File: config.mk
export PLATFORM = ihp-sg13g2
export DESIGN_NAME = cache_miss_handler
export DESIGN_NICKNAME = d
export VERILOG_FILES = /design/src/rtl/cache_miss_handler.sv
export SDC_FILE = /design/constraint.sdc
export NUM_CORES = 1
export LEC_CHECK = 0
export BUFFER_PORTS_ARGS = -buffer_cell sg13g2_buf_1
export CORE_AREA = 18 18 229 232
export CTS_CLUSTER_DIAMETER = 30
export DETAILED_ROUTE_END_ITERATION = 8
export DIE_AREA = 0 0 247 250
export PLACE_DENSITY = 0.86
export SYNTH_ARGS = -nofsm -noshare
export SYNTH_HDL_FRONTEND = slang
export SYNTH_SLANG_ARGS = --single-unit
File: constraint.sdc
create_clock -name clk -period 11.9 [get_ports clk]
set_input_delay 1.785 -clock clk [delete_from_list [all_inputs] [get_ports clk]]
set_output_delay 1.785 -clock clk [all_outputs]
set_load 0.05 [all_outputs]
File: src/rtl/cache_miss_handler.sv
// cache_miss_handler: miss-side sequencer for the 2-way LC-3b cache.
// On a miss it writes the LRU victim back to physical memory (only when it is
// valid and dirty), fetches the requested line, installs it into the victim
// way through the array write port, and then spends one settle cycle so the
// arrays and hit check can re-evaluate before the next request is taken.
module cache_miss_handler #(
   parameter int TAG_W  = 9,
   parameter int SET_W  = 3,
   parameter int OFF_W  = 4,
   parameter int LINE_W = 128
) (
   input  logic              clk,
   input  logic              reset,
   input  logic              miss_req,
   input  logic [15:0]       miss_addr,
   input  logic              lru_way,
   input  logic              victim_valid,
   input  logic              victim_dirty,
   input  logic [TAG_W-1:0]  victim_tag,
   input  logic [LINE_W-1:0] victim_line,
   output logic              pmem_read,
   output logic              pmem_write,
   output logic [15:0]       pmem_address,
   output logic [LINE_W-1:0] pmem_wdata,
   input  logic [LINE_W-1:0] pmem_rdata,
   input  logic              pmem_resp,
   output logic              fill_we,
   output logic              fill_way,
   output logic [SET_W-1:0]  fill_set,
   output logic [TAG_W-1:0]  fill_tag,
   output logic [LINE_W-1:0] fill_line,
   output logic              busy,
   output logic              miss_done
);

   typedef enum logic [2:0] {
      S_IDLE      = 3'd0,
      S_WRITEBACK = 3'd1,
      S_FETCH     = 3'd2,
      S_INSTALL   = 3'd3,
      S_SETTLE    = 3'd4
   } state_t;

   state_t              state_q, state_d;
   logic [TAG_W-1:0]    tag_q, tag_d;
   logic [SET_W-1:0]    set_q, set_d;
   logic                way_q, way_d;
   logic [TAG_W-1:0]    vtag_q, vtag_d;
   logic [LINE_W-1:0]   vline_q, vline_d;
   logic [LINE_W-1:0]   fill_line_q, fill_line_d;

   // Offset bits of the miss address are dropped: every memory access is line-aligned.
   logic unused_offset_bits;
   assign unused_offset_bits = ^miss_addr[OFF_W-1:0];

   // State and request-context registers; async reset abandons any transaction.
   always_ff @(posedge clk or posedge reset) begin
      if (reset) begin
         state_q     <= S_IDLE;
         tag_q       <= '0;
         set_q       <= '0;
         way_q       <= 1'b0;
         vtag_q      <= '0;
         vline_q     <= '0;
         fill_line_q <= '0;
      end else begin
         state_q     <= state_d;
         tag_q       <= tag_d;
         set_q       <= set_d;
         way_q       <= way_d;
         vtag_q      <= vtag_d;
         vline_q     <= vline_d;
         fill_line_q <= fill_line_d;
      end
   end

   // Next-state logic; request inputs are captured only on the IDLE accept.
   always_comb begin
      state_d     = state_q;
      tag_d       = tag_q;
      set_d       = set_q;
      way_d       = way_q;
      vtag_d      = vtag_q;
      vline_d     = vline_q;
      fill_line_d = fill_line_q;
      case (state_q)
         S_IDLE: begin
            if (miss_req) begin
               tag_d   = miss_addr[OFF_W+SET_W +: TAG_W];
               set_d   = miss_addr[OFF_W +: SET_W];
               way_d   = lru_way;
               vtag_d  = victim_tag;
               vline_d = victim_line;
               if (victim_valid && victim_dirty) begin
                  state_d = S_WRITEBACK;
               end else begin
                  state_d = S_FETCH;
               end
            end else begin
               state_d = S_IDLE;
            end
         end
         S_WRITEBACK: begin
            if (pmem_resp) begin
               state_d = S_FETCH;
            end else begin
               state_d = S_WRITEBACK;
            end
         end
         S_FETCH: begin
            if (pmem_resp) begin
               fill_line_d = pmem_rdata;
               state_d     = S_INSTALL;
            end else begin
               state_d = S_FETCH;
            end
         end
         S_INSTALL: state_d = S_SETTLE;
         S_SETTLE:  state_d = S_IDLE;
         default:   state_d = S_IDLE;
      endcase
   end

   // Output decode from registered state only; nothing here looks at pmem_resp.
   always_comb begin
      pmem_read    = 1'b0;
      pmem_write   = 1'b0;
      pmem_address = 16'h0000;
      pmem_wdata   = '0;
      fill_we      = 1'b0;
      fill_way     = 1'b0;
      fill_set     = '0;
      fill_tag     = '0;
      fill_line    = '0;
      miss_done    = 1'b0;
      busy         = (state_q != S_IDLE);
      case (state_q)
         S_WRITEBACK: begin
            pmem_write   = 1'b1;
            pmem_address = {vtag_q, set_q, {OFF_W{1'b0}}};
            pmem_wdata   = vline_q;
         end
         S_FETCH: begin
            pmem_read    = 1'b1;
            pmem_address = {tag_q, set_q, {OFF_W{1'b0}}};
         end
         S_INSTALL: begin
            fill_we   = 1'b1;
            fill_way  = way_q;
            fill_set  = set_q;
            fill_tag  = tag_q;
            fill_line = fill_line_q;
            miss_done = 1'b1;
         end
         S_IDLE:   busy = 1'b0;
         S_SETTLE: busy = 1'b1;
         default:  busy = 1'b1;
      endcase
   end

endmodule

# After elaboration in Yosys (flattened, before gate mapping)

Cells that the tools add are included.

Equality and inequality tests: 3
Mux-type cells: 15
Reductions and logical operators: 6

Operators by type and width:

| cell                 | count |
|---|---|
| $mux W128            | 2 |
| $pmux W16 S2         | 1 |
| $pmux W3 S4          | 1 |
| $mux W9              | 1 |
| $eq A3 B2 Y1 const B | 2 |
| $mux W3              | 2 |
| $mux W1              | 5 |
| $mux W2              | 2 |
| $reduce_and A2 Y1    | 2 |
| $eq A3 B1 Y1 const B | 1 |
| $logic_not A3 Y1     | 1 |
| $reduce_bool A3 Y1   | 1 |
| $reduce_or A3 Y1     | 1 |
| $pmux W1 S2          | 1 |
| $logic_and A1 B1 Y1  | 1 |

Flip-flop bits (word level): 281
Input port bits: 288
Output and inout bits: 290
Logic and storage cells: 31

# Longest topological paths before layout

Gate-level depths: netlist of the first run.

Depth in word-level cells: 4
Depth in mapped cells: 7
Depth with buffers taken out: 4

# Worst setup path before layout of the first run

No wires, ideal clock.

Kind: flip-flop to output port
Start: register state_q[0]
End: output port fill_set[0]
Arrival time: 0.994 ns
Data required time: 10.115 ns
Path slack: 9.121 ns
Cell stages (with the launch flop): 6
Path buffers: 2
Cells stage by stage: dfrbpq_1 > nor2b_2 > and2_1 > buf_2 > buf_2 > and2_1

Cells in the longest elaborated chain, start to end: 2

Ends and longest elaborated chain:

| what                   | line | RTL |
|---|---|---|
| from (decl)            | 44   | `state_t state_q, state_d;` |
| from (signal assigned) | 67   | `state_q <= state_d;` |
| $eq A3 B2 Y1           | 137  | `case (state_q)` |
| $mux W3                | 137  |  |
| to (decl)              | 29   | `output logic [SET_W-1:0] fill_set,` |

No other way between the ends.

# Worst setup path after layout of the first run

Start: register state_q[1]
End: output port fill_line[22]

Cells in the longest elaborated chain, start to end: 2

Ends and longest elaborated chain:

| what         | line | RTL |
|---|---|---|
| $eq A3 B2 Y1 | 137  |  |
| $mux W128    | 137  |  |
| to (decl)    | 31   | `output logic [LINE_W-1:0] fill_line,` |

No other way between the ends.

==> flow_summary.json, run 1 <==
{
  "status": "finished with violations",
  "failed_checks": "fanout limit",
  "multi_input_area_mm2": 0.00786,
  "drtIter0Drc": 593,
  "ctsResizeCount": 0,
  "cts_tree": "done",
  "viasPerCell": 5.79,
  "grt_max_degree": 17,
  "design.die.area_mm2": 0.0618,
  "hp-class": "reg2reg",
  "grt_first_pass_wirelength_um": 86800,
  "cts_setup_buffers": 0,
  "cp_slowest_stage_delay_ps": 240,
  "maxSlewHeadroom": 0.886,
  "synth_top_cell_area_share": 0.594,
  "rsz0062_at_grt": "false",
  "yosysTopAreaCell": "dfrbpq_1",
  "cts.path.max_buffers": 3,
  "cp-end-kind": "output port",
  "synth_commonest_cells": "281 x dfrbpq_1, 278 x mux2_1, 275 x and2_1",
  "crit_arrival_ps": 2390,
  "coreArea_mm2": 0.0446,
  "crit_family": "buffers and inverters",
  "wl_um": 60200,
  "setup-violations-final": 0,
  "synthTopCellsByArea": "dfrbpq_1 59%, mux2_1 22%, and2_1 11%, buf_8 2.8%, buf_16 2.0%",
  "start_util": 0.520,
  "syn-cell-area_mm2": 0.0232,
  "crit_path_start_kind": "flop",
  "dp_hpwl_um": 46400,
  "clock_latency_ps": 380,
  "nNetsFinal": 1954,
  "register_area_mm2": 0.0138,
  "drv_slew": 0,
  "fin_crit_sh": 0.351,
  "syn_to_final_growth_pct": 33.9,
  "die_y_um": 250,
  "layout-drive-gt1-share": 0.0673,
  "critPathMostFrequentCell": "buf_1",
  "grt_pass1_vias": 10500,
  "synthFlopType": "dfrbpq_1",
  "peakVddDrop_mv": 1.65,
  "maxCapViolations": 0,
  "yosysSeqAreaShare": 0.594,
  "diodes": 0,
  "synth.avg_cell_area_um2": 24.4,
  "max_slew.worst_pin.slew_ps": 286,
  "grtUsageTotal": 0.126,
  "synth_cell_types": 25,
  "ys_ff_latch": 281,
  "finish.utilization": 0.696,
  "drv_fanout": 1,
  "p_leak_nw": 1160,
  "cts.sinks": 281,
  "numCtsBuffers": 78,
  "tns_ps": 0,
  "grt_remaining_overflow": 0,
  "die_x_um": 247,
  "yosys_warnings": 1,
  "ioPinCount": 578,
  "synth_most_common_cell": "dfrbpq_1",
  "antenna_found_initial": 0,
  "clk_pin_slew_ps": 20,
  "gp_congestion": 0.652,
  "port_buffers": 569,
  "slowest_stage": "dfrbpq_1",
  "drc_errors": 0,
  "crit_fanout": 8,
  "finalCriticalPeriod_ps": 4170,
  "rows": 56,
  "h-tree-depth": 4,
  "ctsHoldBuffers": 0,
  "hold_viol_final": 0,
  "clockRootBuffer": "buf_8",
  "antenna_left": 0,
  "fmax_ghz": 0.240,
  "wire_per_inst_um": 35.3,
  "cp.required_ps": 10120,
  "syn_inst": 951,
  "skew_ps": 10.1,
  "worst-setup-path-type": "reg2out",
  "path_cells": "buf_1, and2_1, buf_1, buf_1, buf_1, buf_1, buf_1, buf_1, and2_1, buf_1",
  "vias": 9884,
  "num-fill-cells": 1750,
  "path_buf_inv": 8,
  "power.density_mw_per_mm2": 160,
  "taps": 0,
  "detail_route.first_pass.iterations": 4
}
## worst reg2reg max path, stage delays in order (launching register included)
cell      delay (ps)
dfrbpq_1         210
nor2_2           130
and3_1           280
buf_1            210
buf_1            270
buf_1            280
buf_1            280
mux2_1           240
## registers in the layout, indices dropped and copies added (netlist names)
name         count
vline_q        128
fill_line_q    128
set_q            3
tag_q            9
vtag_q           9
state_q          3
way_q            1
## cell usage in the layout, fill, tap and decap left out
cell type,netlist,final
buf_1,7,703
inv_2,0,12
nand2_2,1,1
nor2b_2,1,1
nor2_2,1,1
o21ai_1,10,10
nor3_2,1,1
buf_8,28,9
nand2b_1,1,1
nand2_1,1,1
nor2b_1,1,1
tielo,1,4
xnor2_1,1,1
dfrbpq_1,281,281
inv_4,1,6
and2_1,275,275
buf_16,10,84
inv_1,11,23
a22oi_1,1,1
mux2_1,278,278
nand3b_1,1,1
nand3_1,10,10
and3_1,1,1
nor2_1,2,2
## layer usage
| layer | up-vias | track usage | wire length (µm) |
|---|---|---|---|
| Metal4 | 6 | 0.00236 | 1490 |
| Metal5 | - | 0 | 17 |
| Metal1 | 4884 | - | - |
| Metal2 | 4763 | 0.296 | 29300 |
| Metal3 | 231 | 0.213 | 29400 |
## final timing paths
check,start,to,slack (ps),depth (start not counted)
max,state_q[1]$_DFF_PP0_,fill_line[22],7730,10
min,vline_q[16]$_DFFE_PP0P_,vline_q[16]$_DFFE_PP0P_,310,1
max reg2reg,state_q[2]$_DFF_PP0_,fill_line_q[3]$_DFFE_PP0P_,9880,7
min reg2reg,vline_q[16]$_DFFE_PP0P_,vline_q[16]$_DFFE_PP0P_,310,1
max in group asynchronous,reset,fill_line_q[26]$_DFFE_PP0P_,8630,8
min in group asynchronous,reset,fill_line_q[103]$_DFFE_PP0P_,1740,2
## cell families (layout without fill, tap and decap cells)
group	Yosys count	in the layout	share of synthesized area
AOI/OAI and AO/OA	11	11	0.00438
DFF	281	281	0.594
other	1	4	0.000313
buffers and inverters	83	837	0.0672
xor gates and xnor gates	1	1	0.000626
and+or+nand+nor	296	296	0.116
muxes	278	278	0.217
## where the power goes
group	switching [mW]	total, mW	internal [mW]
Combinational	0.812	1.36	0.551
Clock	0.395	1.48	1.09
Sequential	0.187	2.13	1.94
## cell type report
cell class / count / share of cell area
tie: 4 / 0.000935
timing repair buffer: 703 / 0.164
clock buffer: 93 / 0.130
multi-input combinational: 586 / 0.253
clock inverter: 29 / 0.00666
sequential: 281 / 0.443
inverter: 12 / 0.00228
## through the flow
stage          hold WS [ps]  std cells  power [mW]  worst slack (ps)  cell area, µm²
2_1_floorplan           298        954        3.25              5160           23200
3_3_place_gp            307       1586        3.41              8230           26800
3_5_place_dp            309       1586        3.45              8170           26800
4_1_cts                 315       1708        4.97              7730           31100
5_1_grt                 324       1708        5.13              7530           31100
6_report                312       1708        4.98              7730           31100
Power figures use the tool's default switching activity.
==> inputs of run 2 (changes only) <==
- CORE_AREA: 18 18 229 232 -> 18 18 247 250
- DIE_AREA: 0 0 247 250 -> 0 0 265 268
- PLACE_DENSITY: 0.86 -> 0.78
- clock period: 11.9 -> 3.7 ns (I/O delays scaled with it)
==> run 2 against run 1 <==
  * The run still ends with fanout limit unresolved
  * Combinational power rose to 3.2 times the previous value
  * Routed wire length down 6.4%
  * Core utilization down 9.1 points
  * Sequential power rose to 3.2 times the previous value
  * Design area up 2.7%
  * Register-to-register slack worse by 8000 ps
  * Cell count up 1.7%
==> flow_summary.json, run 2 (synthesis gave the netlist of run 1 again) <==
{
  "layout_commonest_cell": "buf_1",
  "hold_path_depth": 1,
  "skew_ps": 8.02,
  "hp-class": "reg2reg",
  "slowest_stage": "nand2b_1",
  "rr_worst_depth": 8,
  "clock_latency_ps": 390,
  "wl_metal2_um": 26300,
  "antenna_found_initial": 0,
  "worstHoldStart": "fill_line_q[29]$_DFFE_PP0P_",
  "drv_fanout": 1,
  "tns_ps": 0,
  "worstHoldEndpoint": "fill_line_q[29]$_DFFE_PP0P_",
  "peakVddDrop_mv": 11.3,
  "reg_top3": "fill_line_q x128, vline_q x128",
  "cp.required_ps": 3140,
  "grt_max_degree": 17,
  "cts_tree": "done",
  "post_layout_nonfiller_instances": 1737,
  "clockRootBuffer": "buf_8",
  "cp-end-kind": "output port",
  "vias": 9446,
  "antenna_left": 0,
  "worst-setup-path-type": "reg2out",
  "critPathMostFrequentCell": "buf_1",
  "drc_errors": 0,
  "rsz0062_at_grt": "false",
  "reg2reg_setup_slack_ps": 1930,
  "path_cells": "nor2b_2, nand2b_1, inv_4, buf_1, buf_1, buf_1, buf_1, and2_1, buf_1",
  "metal3_length_um": 29300,
  "maxSlewHeadroom": 0.886,
  "cts.sinks": 281,
  "drv_slew": 0,
  "crit_path_start_kind": "flop",
  "wl_um": 56400,
  "fmax_ghz": 0.378,
  "coreArea_mm2": 0.0527,
  "taps": 0,
  "route.metal4.wl_um": 764,
  "gp_congestion": 0.679,
  "detail_route.first_pass.iterations": 4,
  "dp_hpwl_um": 46200,
  "port_buffers": 569,
  "status": "finished with violations",
  "ctsHoldBuffers": 0,
  "fin_crit_sh": 0.715,
  "nNetsFinal": 1966,
  "reg2reg_to": "vline_q[118]$_DFFE_PP0P_",
  "die_x_um": 265,
  "ioPinCount": 578,
  "numCtsBuffers": 84,
  "layout-drive-gt1-share": 0.0806,
  "syn_to_final_growth_pct": 37.5,
  "maxCapViolations": 0,
  "cts.path.max_buffers": 3,
  "h-tree-depth": 4,
  "grt_remaining_overflow": 0,
  "ctsResizeCount": 0,
  "diodes": 0,
  "grt_first_pass_wirelength_um": 81900,
  "max_slew.worst_pin.slew_ps": 286,
  "cts_setup_buffers": 0,
  "die_y_um": 268,
  "r2r_start": "state_q[1]$_DFF_PP0_",
  "start_util": 0.440,
  "wire_per_inst_um": 32.5,
  "power.density_mw_per_mm2": 521,
  "drtIter0Drc": 445,
  "crit_fanout": 8,
  "viasPerCell": 5.44,
  "rows": 61,
  "cp_slowest_stage_delay_ps": 270,
  "clk_pin_slew_ps": 20,
  "design.die.area_mm2": 0.0710,
  "failed_checks": "fanout limit",
  "grt_pass1_vias": 10600,
  "grtUsageTotal": 0.101,
  "finalCriticalPeriod_ps": 2650,
  "layout_common_cells": "707 x buf_1, 281 x dfrbpq_1, 278 x mux2_1",
  "hold_viol_final": 0,
  "setup-violations-final": 0,
  "crit_arrival_ps": 2090,
  "place_inst": 1592,
  "p_leak_nw": 1620
}
-- run 2: changes by cell type in the layout (fill, tap and decap cells not counted) --
cell,previous run,this run
buf_16,84,100
inv_2,12,19
buf_1,703,707
buf_2,0,2
-- run 2: worst max-delay path: cells and delay by family, from the launching register on --
family,cells,cell delay (ps)
buf+inv,6,910
flops,1,220
simple gates,3,570
-- run 2: metal layers --
| metal | GRT usage | share of wire | vias up |
|---|---|---|---|
| Metal5 | 0 | 0.0010 | - |
| Metal4 | 0 | 0.014 | 4 |
| Metal3 | 0.187 | 0.52 | 113 |
| Metal2 | 0.219 | 0.47 | 4421 |
| Metal1 | - | - | 4908 |
-- run 2: final cells by class --
cell class	instances	area (µm²)
clock buffers	109	4750
clock inverters	36	256
fillers	2435	20800
inverters	12	72.6
multi-input cells	586	7860
flip-flops and latches	281	13800
tie cells	4	29.0
repair buffers	709	5150
-- run 2: worst max-delay path by stage --
stage | end | depth (start not counted) | start
6_report | pmem_wdata[42] | 9 | state_q[0]$_DFF_PP0_
4_1_cts | pmem_wdata[42] | 9 | state_q[0]$_DFF_PP0_
3_3_place_gp | pmem_wdata[10] | 9 | state_q[0]$_DFF_PP0_
5_1_grt | pmem_wdata[42] | 9 | state_q[0]$_DFF_PP0_
2_1_floorplan | fill_line_q[0]$_DFFE_PP0P_ | 1 | reset
3_5_place_dp | pmem_wdata[41] | 9 | state_q[0]$_DFF_PP0_
-- run 2: where the power goes --
part	total, mW	internal (mW)	switching (mW)
registers	6.79	6.24	0.549
logic	4.32	1.78	2.55
clock network	5.50	4.13	1.37
total	16.6	12.1	4.47
-- run 2: per-stage QoR --
stage               utilization  hold slack (ps)  worst slack, ps  power [mW]  instance area (µm²)
CTS                       0.605              315              965        16.7                31900
global placement          0.510              307             1450        11.0                26900
finish                    0.605              311             1050        16.6                31900
floorplan                     -              298              540        10.4                23200
global route              0.605              311              779        17.2                31900
detailed placement        0.510              308             1410        11.1                26900
==> inputs of run 3 (changes only) <==
- ABC_AREA: default -> 1
- CORE_AREA: 18 18 247 250 -> 18 18 252 255
- DIE_AREA: 0 0 265 268 -> 0 0 270 273
- clock period: 3.7 -> 2.4 ns (I/O delays scaled with it)
==> run 3 against run 2 <==
  * The run still ends with fanout limit unresolved
  * Sequential cell count is the same
  * Via count rose by 43%
  * Hold slack worse by 170 ps
  * Die area grew 3.8%
  * Non-clock buffer count grew 97
  * Critical path depth unchanged
==> flow_summary.json, run 3 <==
{
  "multi_input_area_mm2": 0.00937,
  "cts_tree": "done",
  "dp_hpwl_um": 55500,
  "coreArea_mm2": 0.0548,
  "maxCapViolations": 0,
  "reg2reg_to": "vline_q[80]$_DFFE_PP0P_",
  "vias": 13500,
  "synth_commonest_cells": "701 x nand2_1, 281 x dfrbpq_1, 257 x nor2b_1",
  "drv_slew": 0,
  "p_leak_nw": 1540,
  "power.density_mw_per_mm2": 724,
  "ctsResizeCount": 0,
  "grtUsageTotal": 0.118,
  "port_buffers": 569,
  "register_area_mm2": 0.0138,
  "drc_errors": 0,
  "antenna_left": 0,
  "reg2reg_setup_slack_ps": 720,
  "maxSlewHeadroom": 0.814,
  "ys_ff_latch": 281,
  "path_buf_inv": 7,
  "syn_to_final_growth_pct": 41.8,
  "slowest_stage": "buf_1",
  "critical_path_cell_count": 9,
  "setup-violations-final": 0,
  "place_area_mm2": 0.0301,
  "grt_pass1_vias": 13600,
  "skew_ps": 9.74,
  "cp-startpoint": "state_q[1]$_DFF_PP0_",
  "path_cells": "inv_2, buf_1, nand3_1, buf_8, buf_1, buf_1, buf_1, nor2b_1, buf_1",
  "crit_arrival_ps": 1860,
  "tns_ps": 0,
  "cp_slowest_stage_delay_ps": 220,
  "cp-end-kind": "output port",
  "ctsHoldBuffers": 0,
  "cts_setup_buffers": 0,
  "cts.sinks": 281,
  "fin_crit_sh": 0.927,
  "syn_inst": 1577,
  "post_layout_nonfiller_instances": 2403,
  "die_x_um": 270,
  "worst-setup-path-type": "reg2out",
  "grt_remaining_overflow": 0,
  "clk_pin_slew_ps": 20,
  "clock_latency_ps": 390,
  "synthFlopType": "dfrbpq_1",
  "critPathMostFrequentCell": "buf_1",
  "layout_commonest_cell": "buf_1",
  "synth_cell_types": 21,
  "h-tree-depth": 4,
  "numCtsBuffers": 87,
  "gp_congestion": 0.649,
  "hold_viol_final": 0,
  "drv_fanout": 1,
  "p_total_mw": 25.4,
  "diodes": 0,
  "die_y_um": 273,
  "start_util": 0.452,
  "rsz0062_at_grt": "false",
  "synth.avg_cell_area_um2": 15.7,
  "yosys_warnings": 1,
  "rr_worst_depth": 7,
  "r2r_start": "state_q[0]$_DFF_PP0_",
  "yosysSeqAreaShare": 0.555,
  "failed_checks": "fanout limit",
  "layout_common_cells": "738 x buf_1, 701 x nand2_1, 281 x dfrbpq_1",
  "taps": 0,
  "cp.required_ps": 2040,
  "design.die.area_mm2": 0.0737,
  "ioPinCount": 578,
  "drtIter0Drc": 762,
  "grt_max_degree": 17,
  "fmax_ghz": 0.450,
  "finish.instance_area_mm2": 0.0351,
  "crit_family": "buffers and inverters",
  "rows": 62,
  "syn-cell-area_mm2": 0.0248,
  "cp-endpoint": "pmem_wdata[9]",
  "synthTopCellsByArea": "dfrbpq_1 56%, nand2_1 21%, nor2b_1 9.4%, nand4_1 6.7%, buf_4 2.0%",
  "cts.path.max_buffers": 3,
  "num-fill-cells": 2624,
  "antenna_found_initial": 0,
  "viasPerCell": 5.62,
  "status": "finished with violations",
  "grt_first_pass_wirelength_um": 101000,
  "clockRootBuffer": "buf_8",
  "reg_top3": "fill_line_q x128, vline_q x128",
  "max_slew.worst_pin.slew_ps": 465,
  "place_inst": 2253,
  "finalCriticalPeriod_ps": 2220,
  "wl_um": 69100,
  "nNetsFinal": 2630,
  "crit_fanout": 8,
  "wire_per_inst_um": 28.7,
  "synth_most_common_cell": "nand2_1",
  "yosysTopAreaCell": "dfrbpq_1",
  "peakVddDrop_mv": 13.1,
  "detail_route.first_pass.iterations": 5,
  "crit_path_start_kind": "flop",
  "hp-class": "in2reg",
  "layout-drive-gt1-share": 0.0870,
  "synth_top_cell_area_share": 0.555
}
==> run 3: cell count changes after synthesis, sizes merged, moves of 3 or more <==
cell	delta
nand4	+152
mux2	-278
buf	+62
nor2	+12
and2	-275
nand2	+700
nor2b	+256
inv	+6
nand3	-8
a21oi	+3
==> run 3: cells by family after synthesis <==
| logic type | share of synthesized area |
|---|---|
| AO/OA/AOI/OAI | 0.00439 |
| AND/OR/NAND/NOR | 0.374 |
| other | 0.000293 |
| buffers and inverters | 0.0662 |
| flip-flops | 0.555 |
==> run 3: metal layers <==
metal	GRT usage	routed length, µm
Metal4	0.000944	2060
Metal2	0.277	33600
Metal3	0.203	33400
Metal5	0	51
==> run 3: worst register-to-register path, delay by kind of cell, from the launching register on <==
kind / cells / stage delay (ps)
buf+inv: 3 / 560
flops: 1 / 210
simple gates: 4 / 780
==> run 3: stage by stage <==
stage | hold WS, ps | setup WS [ps] | util
after global placement | 273 | 642 | 0.549
after CTS | 95.5 | 131 | 0.641
after global routing | 92.2 | 3.63 | 0.642
after detailed placement | 276 | 581 | 0.549
after floorplan | 263 | 603 | -
final | 137 | 176 | 0.642
==> run 3: final cells by class <==
type | instances | share of cell area
Timing Repair Buffer | 806 | 0.194
Sequential cell | 281 | 0.392
Multi-Input combinational cell | 1144 | 0.267
Clock inverter | 41 | 0.00831
Tie cell | 4 | 0.000826
Inverter | 18 | 0.00310
Clock buffer | 109 | 0.135
==> run 3: worst min-delay path by stage <==
stage / startpoint / end / slack [ps] / cells after the start
after floorplan: vline_q[0]$_DFFE_PP0P_ / vline_q[0]$_DFFE_PP0P_ / 260 / 2
after global placement: fill_line_q[96]$_DFFE_PP0P_ / fill_line_q[96]$_DFFE_PP0P_ / 270 / 2
after detailed placement: fill_line_q[11]$_DFFE_PP0P_ / fill_line_q[11]$_DFFE_PP0P_ / 280 / 2
after CTS: victim_line[101] / vline_q[101]$_DFFE_PP0P_ / 100 / 3
after global routing: victim_line[103] / vline_q[103]$_DFFE_PP0P_ / 90 / 3
final: pmem_rdata[22] / fill_line_q[22]$_DFFE_PP0P_ / 140 / 3
==> run 3: where the power goes <==
part | total, mW | internal (mW) | switching, mW
clock | 8.58 | 6.38 | 2.20
sequential | 10.2 | 9.40 | 0.774
combinational | 6.70 | 2.45 | 4.25
total | 25.4 | 18.2 | 7.23
